`config.mk`:
```
export PLATFORM = ihp-sg13g2
export DESIGN_NAME = sync_frame_tx
export DESIGN_NICKNAME = d
export VERILOG_FILES = /design/src/rtl/sync_frame_tx.sv
export SDC_FILE = /design/constraint.sdc
export NUM_CORES = 1
export LEC_CHECK = 0
export BUFFER_PORTS_ARGS = -buffer_cell sg13g2_buf_2
export CORE_UTILIZATION = 55
export DETAILED_ROUTE_END_ITERATION = 10
export MAX_ROUTING_LAYER = Metal4
export PLACE_DENSITY = 0.77
export SYNTH_ARGS = -nofsm -noshare
export SYNTH_HDL_FRONTEND = slang
export SYNTH_SLANG_ARGS = --single-unit
```
`constraint.sdc`:
```
create_clock -name CLK -period 3.4 [get_ports CLK]
set_input_delay 0.17 -clock CLK [delete_from_list [all_inputs] [get_ports CLK]]
set_output_delay 0.17 -clock CLK [all_outputs]
set_load 0.02 [all_outputs]
```
`src/rtl/sync_frame_tx.sv`:
```
// Serial sync-frame transmitter: sends a latched timestamp as start bit, LSB-first data and stop bit.
// Optional even-parity bit between data and stop when SYNC_FRAME_TX_PARITY_EN is defined.
module sync_frame_tx #(
  parameter int DIV   = 4,
  parameter int CNT_W = 32
) (
  input  logic             CLK,
  input  logic             RESET,
  input  logic             START,
  output logic             TXD,
  output logic             BUSY,
  output logic             DONE,
  output logic [CNT_W-1:0] TS
);

  localparam int DIV_W = $clog2(DIV);
  localparam int BIT_W = (CNT_W > 1) ? $clog2(CNT_W) : 1;
  localparam logic [DIV_W-1:0] DIV_LAST = DIV_W'(DIV - 1);
  localparam logic [BIT_W-1:0] BIT_LAST = BIT_W'(CNT_W - 1);

`ifdef SYNC_FRAME_TX_PARITY_EN
  typedef enum logic [2:0] {IDLE, STRT, DATA, PAR, STOP} state_t;
`else
  typedef enum logic [2:0] {IDLE, STRT, DATA, STOP} state_t;
`endif

  state_t             state_reg;
  logic [CNT_W-1:0]   ts_reg;
  logic [CNT_W-1:0]   shift_reg;
  logic [DIV_W-1:0]   div_reg;
  logic [BIT_W-1:0]   bit_reg;
  logic               txd_reg;
  logic               busy_reg;
  logic               done_reg;
`ifdef SYNC_FRAME_TX_PARITY_EN
  logic               par_reg;
`endif

  logic div_last;
  logic bit_last;

  assign div_last = (div_reg == DIV_LAST);
  assign bit_last = (bit_reg == BIT_LAST);

  always_ff @(posedge CLK) begin
    if (RESET) begin
      state_reg <= IDLE;
      ts_reg    <= '0;
      shift_reg <= '0;
      div_reg   <= '0;
      bit_reg   <= '0;
      txd_reg   <= 1'b1;
      busy_reg  <= 1'b0;
      done_reg  <= 1'b0;
`ifdef SYNC_FRAME_TX_PARITY_EN
      par_reg   <= 1'b0;
`endif
    end else begin
      ts_reg   <= ts_reg + CNT_W'(1);
      done_reg <= 1'b0;
      case (state_reg)
        IDLE: begin
          if (START) begin
            // Latch the pre-increment counter value seen at this edge
            shift_reg <= ts_reg;
`ifdef SYNC_FRAME_TX_PARITY_EN
            par_reg   <= ^ts_reg;
`endif
            div_reg   <= '0;
            txd_reg   <= 1'b0;
            busy_reg  <= 1'b1;
            state_reg <= STRT;
          end
        end
        STRT: begin
          if (div_last) begin
            div_reg   <= '0;
            bit_reg   <= '0;
            txd_reg   <= shift_reg[0];
            shift_reg <= shift_reg >> 1;
            state_reg <= DATA;
          end else begin
            div_reg <= div_reg + DIV_W'(1);
          end
        end
        DATA: begin
          if (div_last) begin
            div_reg <= '0;
            if (bit_last) begin
`ifdef SYNC_FRAME_TX_PARITY_EN
              txd_reg   <= par_reg;
              state_reg <= PAR;
`else
              txd_reg   <= 1'b1;
              state_reg <= STOP;
`endif
            end else begin
              bit_reg   <= bit_reg + BIT_W'(1);
              txd_reg   <= shift_reg[0];
              shift_reg <= shift_reg >> 1;
            end
          end else begin
            div_reg <= div_reg + DIV_W'(1);
          end
        end
`ifdef SYNC_FRAME_TX_PARITY_EN
        PAR: begin
          if (div_last) begin
            div_reg   <= '0;
            txd_reg   <= 1'b1;
            state_reg <= STOP;
          end else begin
            div_reg <= div_reg + DIV_W'(1);
          end
        end
`endif
        STOP: begin
          if (div_last) begin
            div_reg   <= '0;
            busy_reg  <= 1'b0;
            done_reg  <= 1'b1;
            state_reg <= IDLE;
          end else begin
            div_reg <= div_reg + DIV_W'(1);
          end
        end
        default: begin
          txd_reg   <= 1'b1;
          busy_reg  <= 1'b0;
          state_reg <= IDLE;
        end
      endcase
    end
  end

  assign TXD  = txd_reg;
  assign BUSY = busy_reg;
  assign DONE = done_reg;
  assign TS   = ts_reg;

endmodule

```
`ihp-sg13g2_excerpts/config.mk`:
```
# Some lines of ihp-sg13g2/config.mk
# The design's config.mk overrides what is set with ?=.
export DONT_USE_CELLS += \
sg13g2_lgcp_1 \
sg13g2_sighold \
sg13g2_slgcp_1 \
sg13g2_dfrbp_2
export CORE_MARGIN ?= 17.5
export PLACE_DENSITY ?= 0.65
export MIN_ROUTING_LAYER    ?= Metal2
export MAX_ROUTING_LAYER    ?= Metal5
```
`ihp-sg13g2_excerpts/tech.lef`:
```
# Some lines of ihp-sg13g2/lef/sg13g2_tech.lef
LAYER Metal1
  TYPE ROUTING ;
  DIRECTION HORIZONTAL ;
  PITCH 0.42 ;
  WIDTH 0.16 ;
END Metal1
LAYER Metal2
  TYPE ROUTING ;
  DIRECTION VERTICAL ;
  PITCH 0.48 ;
  WIDTH 0.20 ;
END Metal2
LAYER Metal3
  TYPE ROUTING ;
  DIRECTION HORIZONTAL ;
  PITCH 0.42 ;
  WIDTH 0.20 ;
END Metal3
LAYER Metal4
  TYPE ROUTING ;
  DIRECTION VERTICAL ;
  PITCH 0.48 ;
  WIDTH 0.20 ;
END Metal4
LAYER Metal5
  TYPE ROUTING ;
  DIRECTION HORIZONTAL ;
  PITCH 0.42 ;
  WIDTH 0.20 ;
END Metal5
# Some lines of ihp-sg13g2/lef/sg13g2_stdcell.lef
SITE CoreSite
  CLASS CORE ;
  SIZE 0.48 BY 3.78 ;
END CoreSite
```
`ihp-sg13g2_excerpts/setRC.tcl`:
```
# Some lines of ihp-sg13g2/setRC.tcl
# kohm/um and pF/um, for estimates until the routed wires are extracted.
set_layer_rc -layer Metal2 -resistance 2.53519E-03 -capacitance 1.69121E-04
set_layer_rc -layer Metal3 -resistance 1.54329E-03 -capacitance 1.82832E-04
set_layer_rc -layer Metal4 -resistance 6.31424E-04 -capacitance 1.66454E-04
set_layer_rc -layer Metal5 -resistance 6.84051E-04 -capacitance 8.57431E-05
set_wire_rc -signal -resistance 2.07259E-03 -capacitance 1.73072E-04
set_wire_rc -clock -resistance 2.48603E-03 -capacitance 1.44812E-04
```
`ihp-sg13g2_excerpts/cells.lib`:
```
/* Excerpt of the cell library that the flow read, with its values unchanged. It holds, for a
   selection of cell families, the type with the most total area after synthesis (run 1). It also
   covers part of the worst setup path after layout (run 1). Some of that path's arcs have their
   delay table, in full. Other cells, attributes and tables are omitted. */
/* ihp-sg13g2/lib/sg13g2_stdcell_typ_1p20V_25C.lib */
library (sg13g2_stdcell_typ_1p20V_25C) {
  delay_model : table_lookup;
  capacitive_load_unit (1,pf);
  leakage_power_unit : "1pW";
  time_unit : "1ns";
  voltage_unit : "1V";
  input_threshold_pct_fall : 50;
  input_threshold_pct_rise : 50;
  nom_temperature : 25;
  nom_voltage : 1.2;
  output_threshold_pct_fall : 50;
  output_threshold_pct_rise : 50;
  slew_lower_threshold_pct_fall : 20;
  slew_lower_threshold_pct_rise : 20;
  slew_upper_threshold_pct_fall : 80;
  slew_upper_threshold_pct_rise : 80;
  operating_conditions (sg13g2_stdcell_typ_1p20V_25C) {
    process : 1;
    temperature : 25;
    voltage : 1.2;
  }
  lu_table_template (TIMING_DELAY_7x7ds1) {
    variable_1 : input_net_transition;
    variable_2 : total_output_net_capacitance;
  }
  cell (sg13g2_a21oi_1) {
    area : 9.072;
    cell_leakage_power : 114.477;
    pin (Y) {
      direction : "output";
      function : "!((A1*A2)+B1)";
      max_capacitance : 0.3;
      timing () {
        related_pin : "A2";
        timing_sense : negative_unate;
        timing_type : combinational;
        cell_rise (TIMING_DELAY_7x7ds1) {
          index_1 ("0.0186, 0.0966, 0.174, 0.3294, 0.6408, 1.263, 2.5074");
          index_2 ("0.001, 0.0234, 0.039, 0.0648, 0.108, 0.18, 0.3");
          values ( \
            "0.0549455, 0.186451, 0.276798, 0.42621, 0.675843, 1.09195, 1.7847", \
            "0.0831245, 0.219637, 0.310125, 0.459486, 0.709508, 1.12567, 1.81979", \
            "0.100136, 0.247476, 0.338835, 0.488364, 0.738427, 1.15533, 1.84734", \
            "0.12236, 0.296557, 0.393826, 0.546295, 0.796906, 1.21322, 1.90683", \
            "0.149599, 0.375366, 0.487611, 0.654506, 0.914106, 1.33362, 2.02739", \
            "0.180584, 0.486707, 0.627909, 0.826543, 1.11728, 1.56075, 2.26428", \
            "0.221985, 0.635455, 0.826465, 1.08257, 1.43728, 1.94731, 2.70578" \
          );
        }
      }
    }
    pin (A1) {
      direction : "input";
      capacitance : 0.00301392;
      rise_capacitance : 0.00298592;
      fall_capacitance : 0.00304192;
    }
    pin (A2) {
      direction : "input";
      capacitance : 0.00304949;
      rise_capacitance : 0.00309582;
      fall_capacitance : 0.00300316;
    }
    pin (B1) {
      direction : "input";
      capacitance : 0.00287829;
      rise_capacitance : 0.0029488;
      fall_capacitance : 0.00280779;
    }
  }
  cell (sg13g2_dfrbpq_1) {
    area : 48.9888;
    cell_leakage_power : 510.516;
    pin (Q) {
      direction : "output";
      function : "IQ";
      max_capacitance : 0.3;
    }
    pin (CLK) {
      direction : "input";
      capacitance : 0.00276968;
      rise_capacitance : 0.00296935;
      fall_capacitance : 0.00253673;
    }
    pin (D) {
      direction : "input";
      capacitance : 0.00141962;
      rise_capacitance : 0.00140953;
      fall_capacitance : 0.00142972;
    }
    pin (RESET_B) {
      direction : "input";
      capacitance : 0.00508666;
      rise_capacitance : 0.00509659;
      fall_capacitance : 0.00507838;
    }
    ff (IQ,IQN) {
      clear : "RESET_B'";
      clocked_on : "CLK";
      next_state : "D";
    }
  }
  cell (sg13g2_mux2_1) {
    area : 18.144;
    cell_leakage_power : 246.339;
    pin (X) {
      direction : "output";
      function : "(!S*A0)+(S*A1)";
      max_capacitance : 0.3;
    }
    pin (A0) {
      direction : "input";
      capacitance : 0.00278055;
      rise_capacitance : 0.00282301;
      fall_capacitance : 0.00273808;
    }
    pin (A1) {
      direction : "input";
      capacitance : 0.00288461;
      rise_capacitance : 0.0029269;
      fall_capacitance : 0.00284232;
    }
    pin (S) {
      direction : "input";
      capacitance : 0.00505031;
      rise_capacitance : 0.00509659;
      fall_capacitance : 0.00500403;
    }
  }
  cell (sg13g2_nand4_1) {
    area : 10.8864;
    pin (Y) {
      direction : "output";
      function : "!(A*B*C*D)";
      max_capacitance : 0.3;
      timing () {
        related_pin : "A";
        timing_sense : negative_unate;
        timing_type : combinational;
        cell_fall (TIMING_DELAY_7x7ds1) {
          index_1 ("0.0186, 0.0966, 0.174, 0.3294, 0.6408, 1.263, 2.5074");
          index_2 ("0.001, 0.0234, 0.039, 0.0648, 0.108, 0.18, 0.3");
          values ( \
            "0.0571422, 0.23621, 0.358715, 0.560983, 0.899797, 1.46363, 2.40448", \
            "0.0832838, 0.269501, 0.392465, 0.595222, 0.934148, 1.49842, 2.43911", \
            "0.101703, 0.302745, 0.426483, 0.629321, 0.968394, 1.53301, 2.47339", \
            "0.128065, 0.362824, 0.492718, 0.69756, 1.03638, 1.60097, 2.54196", \
            "0.166688, 0.458366, 0.607765, 0.829731, 1.17673, 1.74079, 2.68016", \
            "0.222943, 0.598115, 0.783269, 1.04512, 1.43144, 2.02012, 2.9652", \
            "0.306275, 0.798252, 1.03454, 1.36326, 1.83016, 2.50546, 3.51282" \
          );
        }
      }
    }
    pin (A) {
      direction : "input";
      capacitance : 0.00287103;
      rise_capacitance : 0.00290247;
      fall_capacitance : 0.00283958;
    }
    pin (B) {
      direction : "input";
      capacitance : 0.00301034;
      rise_capacitance : 0.00310698;
      fall_capacitance : 0.00291369;
    }
    pin (C) {
      direction : "input";
      capacitance : 0.00302907;
      rise_capacitance : 0.00313842;
      fall_capacitance : 0.00291972;
    }
    pin (D) {
      direction : "input";
      capacitance : 0.00299934;
      rise_capacitance : 0.00312127;
      fall_capacitance : 0.00287742;
    }
  }
  cell (sg13g2_nor2_1) {
    area : 7.2576;
    cell_leakage_power : 82.9235;
    pin (Y) {
      direction : "output";
      function : "!(A+B)";
      max_capacitance : 0.3;
    }
    pin (A) {
      direction : "input";
      capacitance : 0.00304068;
      rise_capacitance : 0.00301218;
      fall_capacitance : 0.00306918;
    }
    pin (B) {
      direction : "input";
      capacitance : 0.00291906;
      rise_capacitance : 0.00299277;
      fall_capacitance : 0.00284534;
    }
  }
  cell (sg13g2_xor2_1) {
    area : 14.5152;
    cell_leakage_power : 184.817;
    pin (X) {
      direction : "output";
      function : "(A^B)";
      max_capacitance : 0.3;
    }
    pin (A) {
      direction : "input";
      capacitance : 0.00574527;
      rise_capacitance : 0.00581365;
      fall_capacitance : 0.00567688;
    }
    pin (B) {
      direction : "input";
      capacitance : 0.00513561;
      rise_capacitance : 0.00521677;
      fall_capacitance : 0.00505445;
    }
  }
}
```
**The excerpt's cells in the synthesized netlist (run 1)**

Cells by type:

| library cell | number | total area (sq um) |
|---|---|---|
| dfrbpq_1 | 76 | 3,723.1 |
| nor2_1 | 103 | 747.5 |
| mux2_1 | 31 | 562.5 |
| xor2_1 | 16 | 232.2 |
| a21oi_1 | 19 | 172.4 |
| nand4_1 | 9 | 98.0 |
| other types (22) | 164 | 1,553.1 |
| all cells | 418 | 7,088.8 |

**Worst setup path after layout (run 1), arc by arc**

With extracted wires. A load is pins plus wire; the timer also models wire resistance, so a delay can differ from the table's value at that load.

- Path kind: register to register
- Launch clock arrival: 0.3303 ns

Arc by arc:

| library cell | pins | edges | wire delay to the input (ns) | slew at the input (ns) | fanout | load capacitance (pF) | cell delay (ns) |
|---|---|---|---|---|---|---|---|
| dfrbpq_1 | CLK->Q | rise->rise | 0.0000 | 0.0326 | 8 | 0.0347 | 0.2594 |
| nand4_1 | A->Y | rise->fall | 0.0004 | 0.1459 | 3 | 0.0220 | 0.2783 |
| nor2_1 | A->Y | fall->rise | 0.0006 | 0.2754 | 4 | 0.0177 | 0.2179 |
| buf_1 | A->X | rise->rise | 0.0001 | 0.1879 | 8 | 0.0404 | 0.2204 |
| nand3_1 | B->Y | rise->fall | 0.0014 | 0.1705 | 7 | 0.0292 | 0.2884 |
| or3_1 | B->X | fall->fall | 0.0006 | 0.2736 | 1 | 0.0045 | 0.2101 |
| a21oi_1 | A2->Y | fall->rise | 0.0000 | 0.0424 | 1 | 0.0031 | 0.0759 |

- Data arrival time: 1.8840 ns
- Data required time: 3.6070 ns
- Slack: 1.7230 ns

==> summary.txt, run 1 <==
Clock network
  – Inserted Clock Buffers: 17
  – CTS tree: done
  – CTS Root Cell: buf_4
  – H-tree Lvls: 4
  – Sink Count: 76
  – Hold Buf Count CTS: 1
  – Clock transition at path regs: 0.03 ns
  – # resized after CTS: 0
  – Worst-skew pair later-pin latency: about 0.33 ns
  – Deepest clock path buffer count: 2
  – Post-CTS Setup Inserts: 0

Yosys
  – Syn Std Cell Area: 7090 um2
  – Mean Syn Cell Area: 17.0 um2
  – Area leader, netlist: dfrbpq_1
  – Distinct cells, synth: 28
  – Primary FF master, synth: dfrbpq_1
  – Sequential-to-total area share from yosys stat: 52.5%
  – Top cell type's share of synthesized area: 52.5%
  – Post-synthesis instance total: 418
  – Synth warnings: 1
  – Area contributors post-synth: dfrbpq_1 (53%), nor2_1 (11%), mux2_1 (7.9%)
  – FF+latch count, synth: 76

STA
  – Least-Margin Pin Slew: 0.307 ns
  – Fin Setup TNS: 0 ns
  – Max-slew violation count: 0
  – RSZ-0062 raised after global routing: false
  – Worst slew margin: 87.8%
  – Fin crit share: 49.3%
  – Final setup violation count: 0
  – Max-fanout violation count: 1
  – F_max: 596 MHz
  – Worst Skew: 0.00274 ns
  – Final Hold Vio Count: 0
  – Post-layout min period: about 1.7 ns
  – Hold WS: 0.106 ns

Place
  – Count of input and output buffers: 37
  – HPWL after detailed placement: 8.40 mm
  – Placed inst area: 7950 um2
  – Cells after DPL: 531
  – Final Wtd Congestion: 0.611

Routing
  – Antenna-violating nets left: 0
  – Final wirelength: approximately 11 mm
  – Vias/cell: 5.55
  – Initial drt markers: about 190
  – WL/cell: 20.4 um
  – Router iterations before antenna repair: 4
  – Drt drc: 0
  – DR vias: 3,069

Power
  – Sw power: 309 uW
  – Switching Fraction: 15.8%
  – Internal power: between 1500 and 2000 uW
  – Cell area power density: about 230 nW/um2
  – LEAKAGE: 0.290 uW
  – Seq pwr share: approximately 64%
  – Gate power share: 5.5%
  – Worst vdd ir: between 5000 and 6000 uV
  – Clock network fraction of design power: 30.1%
  – Total power: 1960 uW

Global route
  – Grt peak-use layer: Metal2
  – GR Util Metal2: 19.4%
  – First-pass GRT wire length: 19.0 mm
  – Number of global-route vias before repair: 3,144
  – GRT Total Usage: 10.4%
  – GR Layer Usage Metal3: 11.4%
  – GR Overflow Total: 0
  – Metal4 Track Usage GR: 0%
  – Largest net degree at the start of global routing: 17
  – Initial antenna violation count: 0

Worst setup path
  – R2r worst-path depth: 6
  – Critical Path Sink Type: register
  – Max FO, Critical Path: 8
  – CP Data Required Time: around 3.6 ns
  – Worst Path Arrival: around 1.9 ns
  – Startpoint types: register
  – CP Class: reg2reg

Floorplanning
  – Chip width: 149 um
  – DIE HEIGHT: ~150 um
  – IO Count: 38
  – Core Box Area: 12,400 um2
  – Die area: 22,100 um2
  – N_taps: 0
  – Rows: 29
  – Starting Density: 57.3%

Cells and area
  – Syn-to-layout area delta: 18.3%
  – Final Instance Area: between 8000 and 9000 um2
  – Diodes inserted: 0
  – Fraction of layout cells with a size suffix above 1: 10.1%
  – Commonest non-fill, non-tap cell in the layout: nor2_1
  – Post-Layout Cell Count: 553
  – Most frequent cells in the layout: nor2_1 (103), dfrbpq_1 (76), tiehi (76)
  – Nets: 554

Run
  – Maxcap violations: 0

Run status
  – Status: finished, violations left
  – Failing checks: fanout limit

Hold path
  – Hold depth: 4
  – Worst hold path class: in2reg
-- area by class of cell --
cell class,instances,area [um2]
Clock buffer,17,392
Clock inverter,4,21.8
Fill cell,598,3980
Inverter,10,54.4
Multi-Input combinational cell,306,3100
Sequential cell,76,3720
Tie cell,76,552
Timing Repair Buffer,64,541
-- layer usage --
layer / vias up / routed length (um) / share of wire [%]
Metal2: 1334 / 6280 / 56
Metal4: 0 / 298 / 2.6
Metal1: 1654 / - / -
Metal3: 81 / 4720 / 42
Metal5: - / 0 / 0
-- synthesized netlist by cell type (3+ instances only) --
| cell type | number |
|---|---|
| a21oi_1 | 19 |
| and2_1 | 7 |
| and3_1 | 3 |
| and4_1 | 3 |
| buf_1 | 13 |
| buf_2 | 12 |
| dfrbpq_1 | 76 |
| inv_1 | 10 |
| mux2_1 | 31 |
| nand2_1 | 16 |
| nand2b_1 | 4 |
| nand3_1 | 13 |
| nand4_1 | 9 |
| nor2_1 | 103 |
| nor2b_1 | 4 |
| nor3_1 | 40 |
| o21ai_1 | 10 |
| or3_1 | 4 |
| xnor2_1 | 12 |
| xor2_1 | 16 |
-- cells by family (layout without fill, tap and decap cells) --
group | after synthesis | after routing | share of synthesized area, %
simple gates | 213 | 213 | 25.4
other cells | 1 | 76 | 0.102
buf+inv | 35 | 95 | 3.63
compound gates | 33 | 33 | 4.38
mux | 32 | 32 | 8.22
flops | 76 | 76 | 52.5
xor+xnor | 28 | 28 | 5.73
-- power by group through the flow --
stage	logic [uW]	clock network [uW]	registers (uW)
6_report	108	591	1260
2_1_floorplan	83.0	0	1270
3_3_place_gp	103	0	1270
4_1_cts	106	605	1260
5_1_grt	122	643	1260
3_5_place_dp	105	0	1270
-- stage by stage --
step / utilization, % / setup WS, ns
after floorplan: - / 2.11
after global placement: 64.3 / 1.82
after detailed placement: 64.3 / 1.75
after CTS: 67.8 / 1.73
after global routing: 67.8 / 1.56
final: 67.8 / 1.72
-- worst paths after layout --
kind,start,endpoint,slack (ns)
worst max register to register,TS[0]$_SDFF_PP0_,TS[28]$_SDFF_PP0_,1.72
worst min-delay path,START,div_reg[0]$_SDFFE_PP0P_,0.11
worst max-delay path,TS[0]$_SDFF_PP0_,TS[28]$_SDFF_PP0_,1.72
worst min register to register,bit_reg[4]$_SDFFE_PP0P_,bit_reg[4]$_SDFFE_PP0P_,0.31
-- worst max-delay path: stages (launching register included) --
cell      delay [ns]
dfrbpq_1        0.26
nand4_1         0.28
nor2_1          0.22
buf_1           0.22
nand3_1         0.29
or3_1           0.21
a21oi_1         0.08
Power figures use the tool's default switching activity.
==> run 2: changes to the inputs <==
--- a/config.mk
+++ b/config.mk
@@ -5,11 +5,12 @@
 export SDC_FILE = /design/constraint.sdc
 export NUM_CORES = 1
 export LEC_CHECK = 0
+export ABC_AREA = 1
 export BUFFER_PORTS_ARGS = -buffer_cell sg13g2_buf_2
-export CORE_UTILIZATION = 55
+export CORE_UTILIZATION = 53
 export DETAILED_ROUTE_END_ITERATION = 10
 export MAX_ROUTING_LAYER = Metal4
-export PLACE_DENSITY = 0.77
+export PLACE_DENSITY = 0.78
 export SYNTH_ARGS = -nofsm -noshare
 export SYNTH_HDL_FRONTEND = slang
 export SYNTH_SLANG_ARGS = --single-unit
==> constraint.sdc (replaced) <==
create_clock -name CLK -period 1.5 [get_ports CLK]
set_input_delay 0.075 -clock CLK [delete_from_list [all_inputs] [get_ports CLK]]
set_output_delay 0.075 -clock CLK [all_outputs]
set_load 0.02 [all_outputs]
==> run 2 against run 1 <==
Net effect:
- the run ends with fanout limit, setup timing unresolved
- setup slack got worse by 2.0 ns
- flip-flop and latch count unchanged
- routed wire length increased by 2.4%
- total power increased to 2.6 times the previous value
==> summary.txt, run 2 <==
STA
  – Hold WS: 0.294 ns (+0.187 ns)
  – Max-slew violation count: 0 (unchanged)
  – Max-fanout violation count: 1 (unchanged)
  – Worst slew margin: 91.7% (+3.9 points)
  – Post-layout min period: 1.75 ns (+0.0680 ns)
  – RSZ-0062 raised after global routing: true
  – F_max: 573 MHz (-3.9%)
  – Worst Skew: 0.00498 ns (+0.00225 ns)
  – Final Hold Vio Count: 0 (unchanged)
  – Final setup violation count: 12 (+12)
  – Fin crit share: 116% (+67 points)
  – Worst Setup Slack, final: -0.245 ns (-1.97 ns)
  – Least-Margin Pin Slew: 0.208 ns (-0.0984 ns)

Floorplanning
  – Chip width: 146 um (-1.6%)
  – IO Count: 38 (unchanged)
  – Starting Density: 54.1% (-3.2 points)
  – N_taps: 0 (unchanged)
  – Core Box Area: 12,100 um2 (-2.1%)
  – Rows: 29 (unchanged)
  – DIE HEIGHT: 146 um (-1.6%)
  – Die area: 21,400 um2 (-3.2%)

Clock network
  – Clock transition at path regs: 0.04 ns (about the same)
  – Worst-skew pair later-pin latency: 0.34 ns (about the same)
  – H-tree Lvls: 4 (unchanged)
  – CTS Root Cell: buf_4
  – Deepest clock path buffer count: 2 (unchanged)
  – Inserted Clock Buffers: 17 (unchanged)
  – Sink Count: 76 (unchanged)
  – CTS tree: done

Power
  – Worst vdd ir: 6300 uV (+22%)
  – LEAKAGE: 0.271 uW (-6.9%)
  – Total power: 5140 uW (+160%)
  – Cell area power density: 613 nW/um2 (+160%)

Worst setup path
  – Worst r2r src: TS[1]$_SDFF_PP0_
  – CP most frequent cell: nor3_2
  – CP Data Required Time: 1.71 ns (-1.90 ns)
  – R2r worst-path depth: 13 (+7)
  – CP Class: reg2reg
  – Worst path cell trace: nand2_2, nor3_2, nand4_1, nor3_2, nand4_1, buf_2, nor3_2, nand3_1, nor3_2, buf_1, and2_1, nor2_1, nor3_2
  – Setup crit end: TS[27]$_SDFF_PP0_
  – Crit path launch: TS[1]$_SDFF_PP0_
  – Max FO, Critical Path: 3 (-5)
  – Worst R2R Setup Slack: -0.25 ns (-1.97 ns)
  – Slowest CP cell: dfrbpq_2
  – Slowest Stage Delay on Critical Path: 0.20 ns (-0.09 ns)
  – Critical Path Sink Type: register
  – Startpoint types: register
  – Worst r2r dst: TS[27]$_SDFF_PP0_
  – Worst Path Arrival: 1.96 ns (+0.08 ns)

Cells and area
  – Sequential cell area: 3730 um2 (+0.19%)
  – Post-Layout Cell Count: 605 (+9.4%)
  – Syn-to-layout area delta: 28.3%
  – Layout fillers: 602 (+0.67%)
  – Final Instance Area: 8400 um2 (+0.15%)
  – Most frequent cells in the layout: tiehi (76), dfrbpq_1 (72), buf_1 (71)
  – Fraction of layout cells with a size suffix above 1: 15.0% (+4.9 points)
  – Nets: 596 (+7.6%)
  – Diodes inserted: 0 (unchanged)
  – Multi-input gate area: 2550 um2 (-18%)
  – Commonest non-fill, non-tap cell in the layout: tiehi

Run
  – Maxcap violations: 0 (unchanged)

Yosys
  – Mean Syn Cell Area: 15.9 um2 (-6.3%)
  – Area contributors post-synth: dfrbpq_1 (57%), a21oi_1 (9.4%), nor2b_1 (5.8%)
  – Post-synthesis instance total: 412 (-1.4%)
  – Distinct cells, synth: 19 (-32%)
  – Area leader, netlist: dfrbpq_1
  – Synth top cells by count: dfrbpq_1 (76), a21oi_1 (68), nor2_1 (51)
  – Primary FF master, synth: dfrbpq_1
  – Syn Std Cell Area: 6550 um2 (-7.7%)
  – Synth warnings: 1 (unchanged)
  – Top cell type's share of synthesized area: 56.9% (+4.4 points)
  – Sequential-to-total area share from yosys stat: 56.9% (+4.4 points)
  – FF+latch count, synth: 76 (unchanged)
  – Top-count cell post-synth: dfrbpq_1

Routing
  – WL/cell: 19.1 um (-6.4%)
  – DR WL Metal4: 308 um (+3.4%)
  – Metal2 Routed Length: 6.50 mm (+3.5%)
  – Antenna-violating nets left: 0 (unchanged)
  – DR vias: 3,181 (+3.6%)
  – Vias/cell: 5.26 (-5.3%)
  – Drt drc: 0 (unchanged)
  – Routed wire length on Metal3: 4.76 mm (+0.87%)
  – Initial drt markers: 181 (-2.7%)
  – Final wirelength: 11.6 mm (+2.4%)
  – Router iterations before antenna repair: 4 (unchanged)

Global route
  – GR Overflow Total: 0 (unchanged)
  – Number of global-route vias before repair: 3,186 (+1.3%)
  – First-pass GRT wire length: 18.7 mm (-1.6%)
  – Largest net degree at the start of global routing: 17 (unchanged)
  – Initial antenna violation count: 0 (unchanged)
  – GRT Total Usage: 10.6% (+0.18 points)

Place
  – Count of input and output buffers: 37 (unchanged)
  – HPWL after detailed placement: 8.48 mm (+0.94%)
  – Placed inst area: 7700 um2 (-3.2%)
  – Dpl ws: -0.187 ns (-1.94 ns)
  – Cells after DPL: 560 (+5.5%)
  – Final Wtd Congestion: 0.574 (-6.1%)

Hold path
  – Worst hold path class: in2reg

Run status
  – Failing checks: fanout limit, setup timing
  – Status: finished, violations left
run 2: stage by stage:
| stage | TNS (ns) | utilization [%] |
|---|---|---|
| 6_report | -1.80 | 69.4 |
| 5_1_grt | -3.38 | 69.4 |
| 4_1_cts | -1.27 | 68.2 |
| 3_5_place_dp | -1.24 | 63.6 |
| 3_3_place_gp | -0.409 | 63.6 |
| 2_1_floorplan | -1.23 | - |
run 2: where the power goes:
part	total [uW]	switching, uW	internal (uW)
Combinational	623	388	235
Clock	1450	567	887
Sequential	3070	73.1	2990
Total	5140	1030	4120
run 2: cells by family (layout without fill, tap and decap cells):
| group | count (synthesis) | count (layout) | synth area share, % |
|---|---|---|---|
| AO/OA/AOI/OAI | 109 | 109 | 15.2 |
| XOR/XNOR | 3 | 3 | 0.665 |
| buffers and inverters | 55 | 173 | 5.18 |
| flip-flops | 76 | 76 | 56.9 |
| other | 1 | 76 | 0.111 |
| AND/OR/NAND/NOR | 168 | 168 | 21.9 |
run 2: worst min path at each step:
stage	start	endpoint	slack, ns	depth (start not counted)
3_5_place_dp	RESET	TS[0]$_SDFF_PP0_	0.27	2
3_3_place_gp	RESET	TS[0]$_SDFF_PP0_	0.27	2
4_1_cts	RESET	TS[0]$_SDFF_PP0_	0.28	3
5_1_grt	RESET	TS[0]$_SDFF_PP0_	0.29	3
2_1_floorplan	START	div_reg[0]$_SDFFE_PP0P_	0.24	3
6_report	RESET	TS[0]$_SDFF_PP0_	0.29	3
run 2: cell type report:
class,count,share of cell area [%]
Sequential cell,76,44.4
Multi-Input combinational cell,280,30.4
Timing Repair Buffer,109,10.6
Tie cell,76,6.57
Clock buffer,27,5.53
Inverter,33,2.20
Clock inverter,4,0.259
run 2: routing by layer:
| metal | part of all wire [%] | track usage (%) | up-vias |
|---|---|---|---|
| Metal5 | 0 | - | - |
| Metal4 | 2.7 | 0.0867 | 0 |
| Metal3 | 41 | 11.3 | 49 |
| Metal2 | 56 | 20.0 | 1400 |
| Metal1 | - | - | 1732 |
run 2: critical path: cells and delay by family, from the launching register on:
kind	cells	cell delay [ns]
DFF	1	0.20
and+or+nand+nor	11	1.23
buffers and inverters	2	0.21
run 2: timing repair:
action / CTS / global route
resized for setup: 2 / 21
pin swaps: 6 / 14
setup endpoints to repair: 11 / 36
hold endpoints to repair: 5 / 0
hold buffers: 2 / 0
setup buffers: 4 / 9
==> run 3: changes to the inputs <==
--- a/config.mk
+++ b/config.mk
@@ -5,12 +5,13 @@
 export SDC_FILE = /design/constraint.sdc
 export NUM_CORES = 1
 export LEC_CHECK = 0
-export ABC_AREA = 1
+export ABC_AREA = 0
 export BUFFER_PORTS_ARGS = -buffer_cell sg13g2_buf_2
 export CORE_UTILIZATION = 53
 export DETAILED_ROUTE_END_ITERATION = 10
 export MAX_ROUTING_LAYER = Metal4
 export PLACE_DENSITY = 0.78
+export SLEW_MARGIN = 5
 export SYNTH_ARGS = -nofsm -noshare
 export SYNTH_HDL_FRONTEND = slang
 export SYNTH_SLANG_ARGS = --single-unit
==> run 3 against run 2 <==
Net effect:
- the run ends with fanout limit unresolved
- setup slack better by 0.40 ns
- non-clock buffer count is 24 lower
- flip-flop and latch count stayed put
- final area is 2.1% higher
- utilization is 3.7 points lower
- via count is 0.53% lower
- critical path depth is 7 lower
- largest cell class unchanged
- highest routed layer unchanged
==> summary.txt, run 3 (same netlist as run 1, synthesis figures left out) <==
STA
  – Post-layout min period: 1.34 ns (-0.404 ns)
  – Fin Setup TNS: 0 ns (+1.80 ns)
  – Hold WS: 0.295 ns (+0.00177 ns)
  – Final Hold Vio Count: 0 (unchanged)
  – Max-fanout violation count: 1 (unchanged)
  – RSZ-0062 raised after global routing: false
  – Worst Skew: 0.00315 ns (-0.00184 ns)
  – Final setup violation count: 0 (-12)
  – Fin crit share: 89.4% (-27 points)
  – Worst slew margin: 91.0% (-0.70 points)
  – Max-slew violation count: 0 (unchanged)
  – Least-Margin Pin Slew: 0.226 ns (+0.0175 ns)
  – F_max: 746 MHz (+30%)

Cells and area
  – Fraction of layout cells with a size suffix above 1: 11.1% (-3.9 points)
  – Sequential cell area: 3720 um2 (-0.19%)
  – Nets: 575 (-3.5%)
  – Syn-to-layout area delta: 21.0%
  – Diodes inserted: 0 (unchanged)
  – Layout fillers: 640 (+6.3%)
  – Multi-input gate area: 3100 um2 (+22%)
  – Most frequent cells in the layout: nor2_1 (102), dfrbpq_1 (76), tiehi (76)
  – Finished Core Util: 65.7% (-3.7 points)
  – Commonest non-fill, non-tap cell in the layout: nor2_1

Routing
  – Antenna-violating nets left: 0 (unchanged)
  – DR vias: 3,164 (-0.53%)
  – Metal2 Routed Length: 6.41 mm (-1.4%)
  – Router iterations before antenna repair: 4 (unchanged)
  – Initial drt markers: 167 (-7.7%)
  – Final wirelength: 11.9 mm (+2.4%)
  – Vias/cell: 5.51 (+4.8%)
  – Max Used Layer: Metal4
  – WL/cell: 20.7 um (+8.0%)
  – Routed wire length on Metal3: 5.08 mm (+6.8%)
  – Drt drc: 0 (unchanged)
  – DR WL Metal4: 356 um (+16%)

Worst setup path
  – Worst r2r dst: TS[31]$_SDFF_PP0_
  – Max FO, Critical Path: 6 (+3)
  – Critical Path Sink Type: register
  – CP Class: reg2reg
  – Worst Path Arrival: 1.56 ns (-0.40 ns)
  – Worst R2R Setup Slack: 0.16 ns (+0.40 ns)
  – R2r worst-path depth: 6 (-7)
  – CP Data Required Time: 1.72 ns (about the same)
  – Worst r2r src: TS[11]$_SDFF_PP0_
  – Startpoint types: register

Hold path
  – Worst hold path class: reg2reg
  – HP Start: bit_reg[4]$_SDFFE_PP0P_
  – Hold endpoint: bit_reg[4]$_SDFFE_PP0P_
  – Hold depth: 2 (-1)

Global route
  – Number of global-route vias before repair: 3,302 (+3.6%)
  – Initial antenna violation count: 0 (unchanged)
  – Largest net degree at the start of global routing: 17 (unchanged)
  – First-pass GRT wire length: 19.9 mm (+6.5%)
  – GRT Total Usage: 10.7% (+0.12 points)
  – GR Overflow Total: 0 (unchanged)

Power
  – Switching Fraction: 15.8% (-4.2 points)
  – Sw power: 703 uW (-32%)
  – Worst vdd ir: 6080 uV (-3.5%)
  – LEAKAGE: 0.325 uW (+20%)
  – Cell area power density: 520 nW/um2 (-15%)
  – Clock network fraction of design power: 30.0% (+1.7 points)
  – Seq pwr share: 64.1% (+4.5 points)
  – Internal power: 3750 uW (-8.8%)
  – Gate power share: 5.9% (-6.2 points)

Clock network
  – CTS tree: done
  – H-tree Lvls: 4 (unchanged)
  – Worst-skew pair later-pin latency: 0.33 ns (about the same)
  – Deepest clock path buffer count: 2 (unchanged)
  – CTS Root Cell: buf_4
  – Clock transition at path regs: 0.03 ns (about the same)
  – Inserted Clock Buffers: 17 (unchanged)
  – Sink Count: 76 (unchanged)

Floorplanning
  – Core Box Area: 13,100 um2 (+7.9%)
  – N_taps: 0 (unchanged)
  – Starting Density: 54.3% (+0.17 points)
  – Die area: 22,700 um2 (+6.3%)
  – DIE HEIGHT: 151 um (+3.1%)
  – Rows: 30 (+3.4%)
  – Chip width: 151 um (+3.1%)
  – IO Count: 38 (unchanged)

Run status
  – Status: finished, violations left
  – Failing checks: fanout limit

Place
  – HPWL after detailed placement: 8.95 mm (+5.4%)
  – Count of input and output buffers: 37 (unchanged)
  – Final Wtd Congestion: 0.606 (+5.7%)

Run
  – Maxcap violations: 0 (unchanged)
run 3: cell types whose count changed in the layout (fill, tap and decap cells not counted), sizes merged, moves of 5 or more:
| cell | before | now |
|---|---|---|
| nor2 | 51 | 103 |
| a21oi | 68 | 19 |
| nor2b | 42 | 4 |
| buf | 134 | 100 |
| mux2 | 0 | 32 |
| o21ai | 39 | 10 |
| inv | 37 | 14 |
| xor2 | 0 | 16 |
| nand2 | 25 | 16 |
| xnor2 | 3 | 12 |
| nand3 | 7 | 13 |
| nand4 | 3 | 9 |
| and2 | 2 | 7 |
run 3: area by class of cell:
type	count	share of cell area [%]
clock buffer	17	4.57
clock inverter	4	0.254
inverter	10	0.635
multi-input combinational	306	36.2
sequential	76	43.4
tie	76	6.43
timing repair buffer	85	8.50
run 3: per-stage QoR:
stage | power (uW) | worst slack, ns | instances | instance area, um2
6_report | 4460 | 0.159 | 574 | 8580
3_5_place_dp | 3140 | 0.0778 | 548 | 8100
4_1_cts | 4490 | 0.0620 | 571 | 8550
2_1_floorplan | 3070 | 0.205 | 493 | 7630
3_3_place_gp | 3130 | 0.153 | 548 | 8100
5_1_grt | 4610 | 0.00709 | 574 | 8580
run 3: worst max path at each step:
stage,startpoint,endpoint,slack [ns],cells past startpoint
2_1_floorplan,TS[11]$_SDFF_PP0_,TS[23]$_SDFF_PP0_,0.21,5
3_3_place_gp,TS[10]$_SDFF_PP0_,TS[29]$_SDFF_PP0_,0.15,6
3_5_place_dp,TS[14]$_SDFF_PP0_,TS[27]$_SDFF_PP0_,0.08,6
4_1_cts,TS[14]$_SDFF_PP0_,TS[27]$_SDFF_PP0_,0.06,6
5_1_grt,TS[2]$_SDFF_PP0_,TS[31]$_SDFF_PP0_,0.007,6
6_report,TS[11]$_SDFF_PP0_,TS[31]$_SDFF_PP0_,0.16,6
run 3: routing by layer:
metal / global-route usage [%] / vias up
Metal5: - / -
Metal4: 0 / 0
Metal3: 12.0 / 73
Metal2: 19.7 / 1385
Metal1: - / 1706
run 3: what timing repair did:
item | CTS | global route
setup buffers | 0 | 3
endpoints found under the setup margin | 0 | 8
endpoints found under the hold margin | 3 | 0
hold buffers | 2 | 0
gates resized for setup | 0 | 1
run 3: worst max-delay path, cell delays in order, from the launching register on:
cell and delay (ns):
dfrbpq_1 0.24, nand3_1 0.15, buf_1 0.14, nor4_1 0.21
nand2_1 0.15, nor3_1 0.15, mux2_1 0.19
run 3: power by group through the flow:
stage	Combinational, uW	Clock (uW)	Sequential [uW]
2_1_floorplan	188	0	2880
3_3_place_gp	249	0	2880
6_report	262	1340	2860
3_5_place_dp	255	0	2890
5_1_grt	296	1450	2860
4_1_cts	261	1370	2860
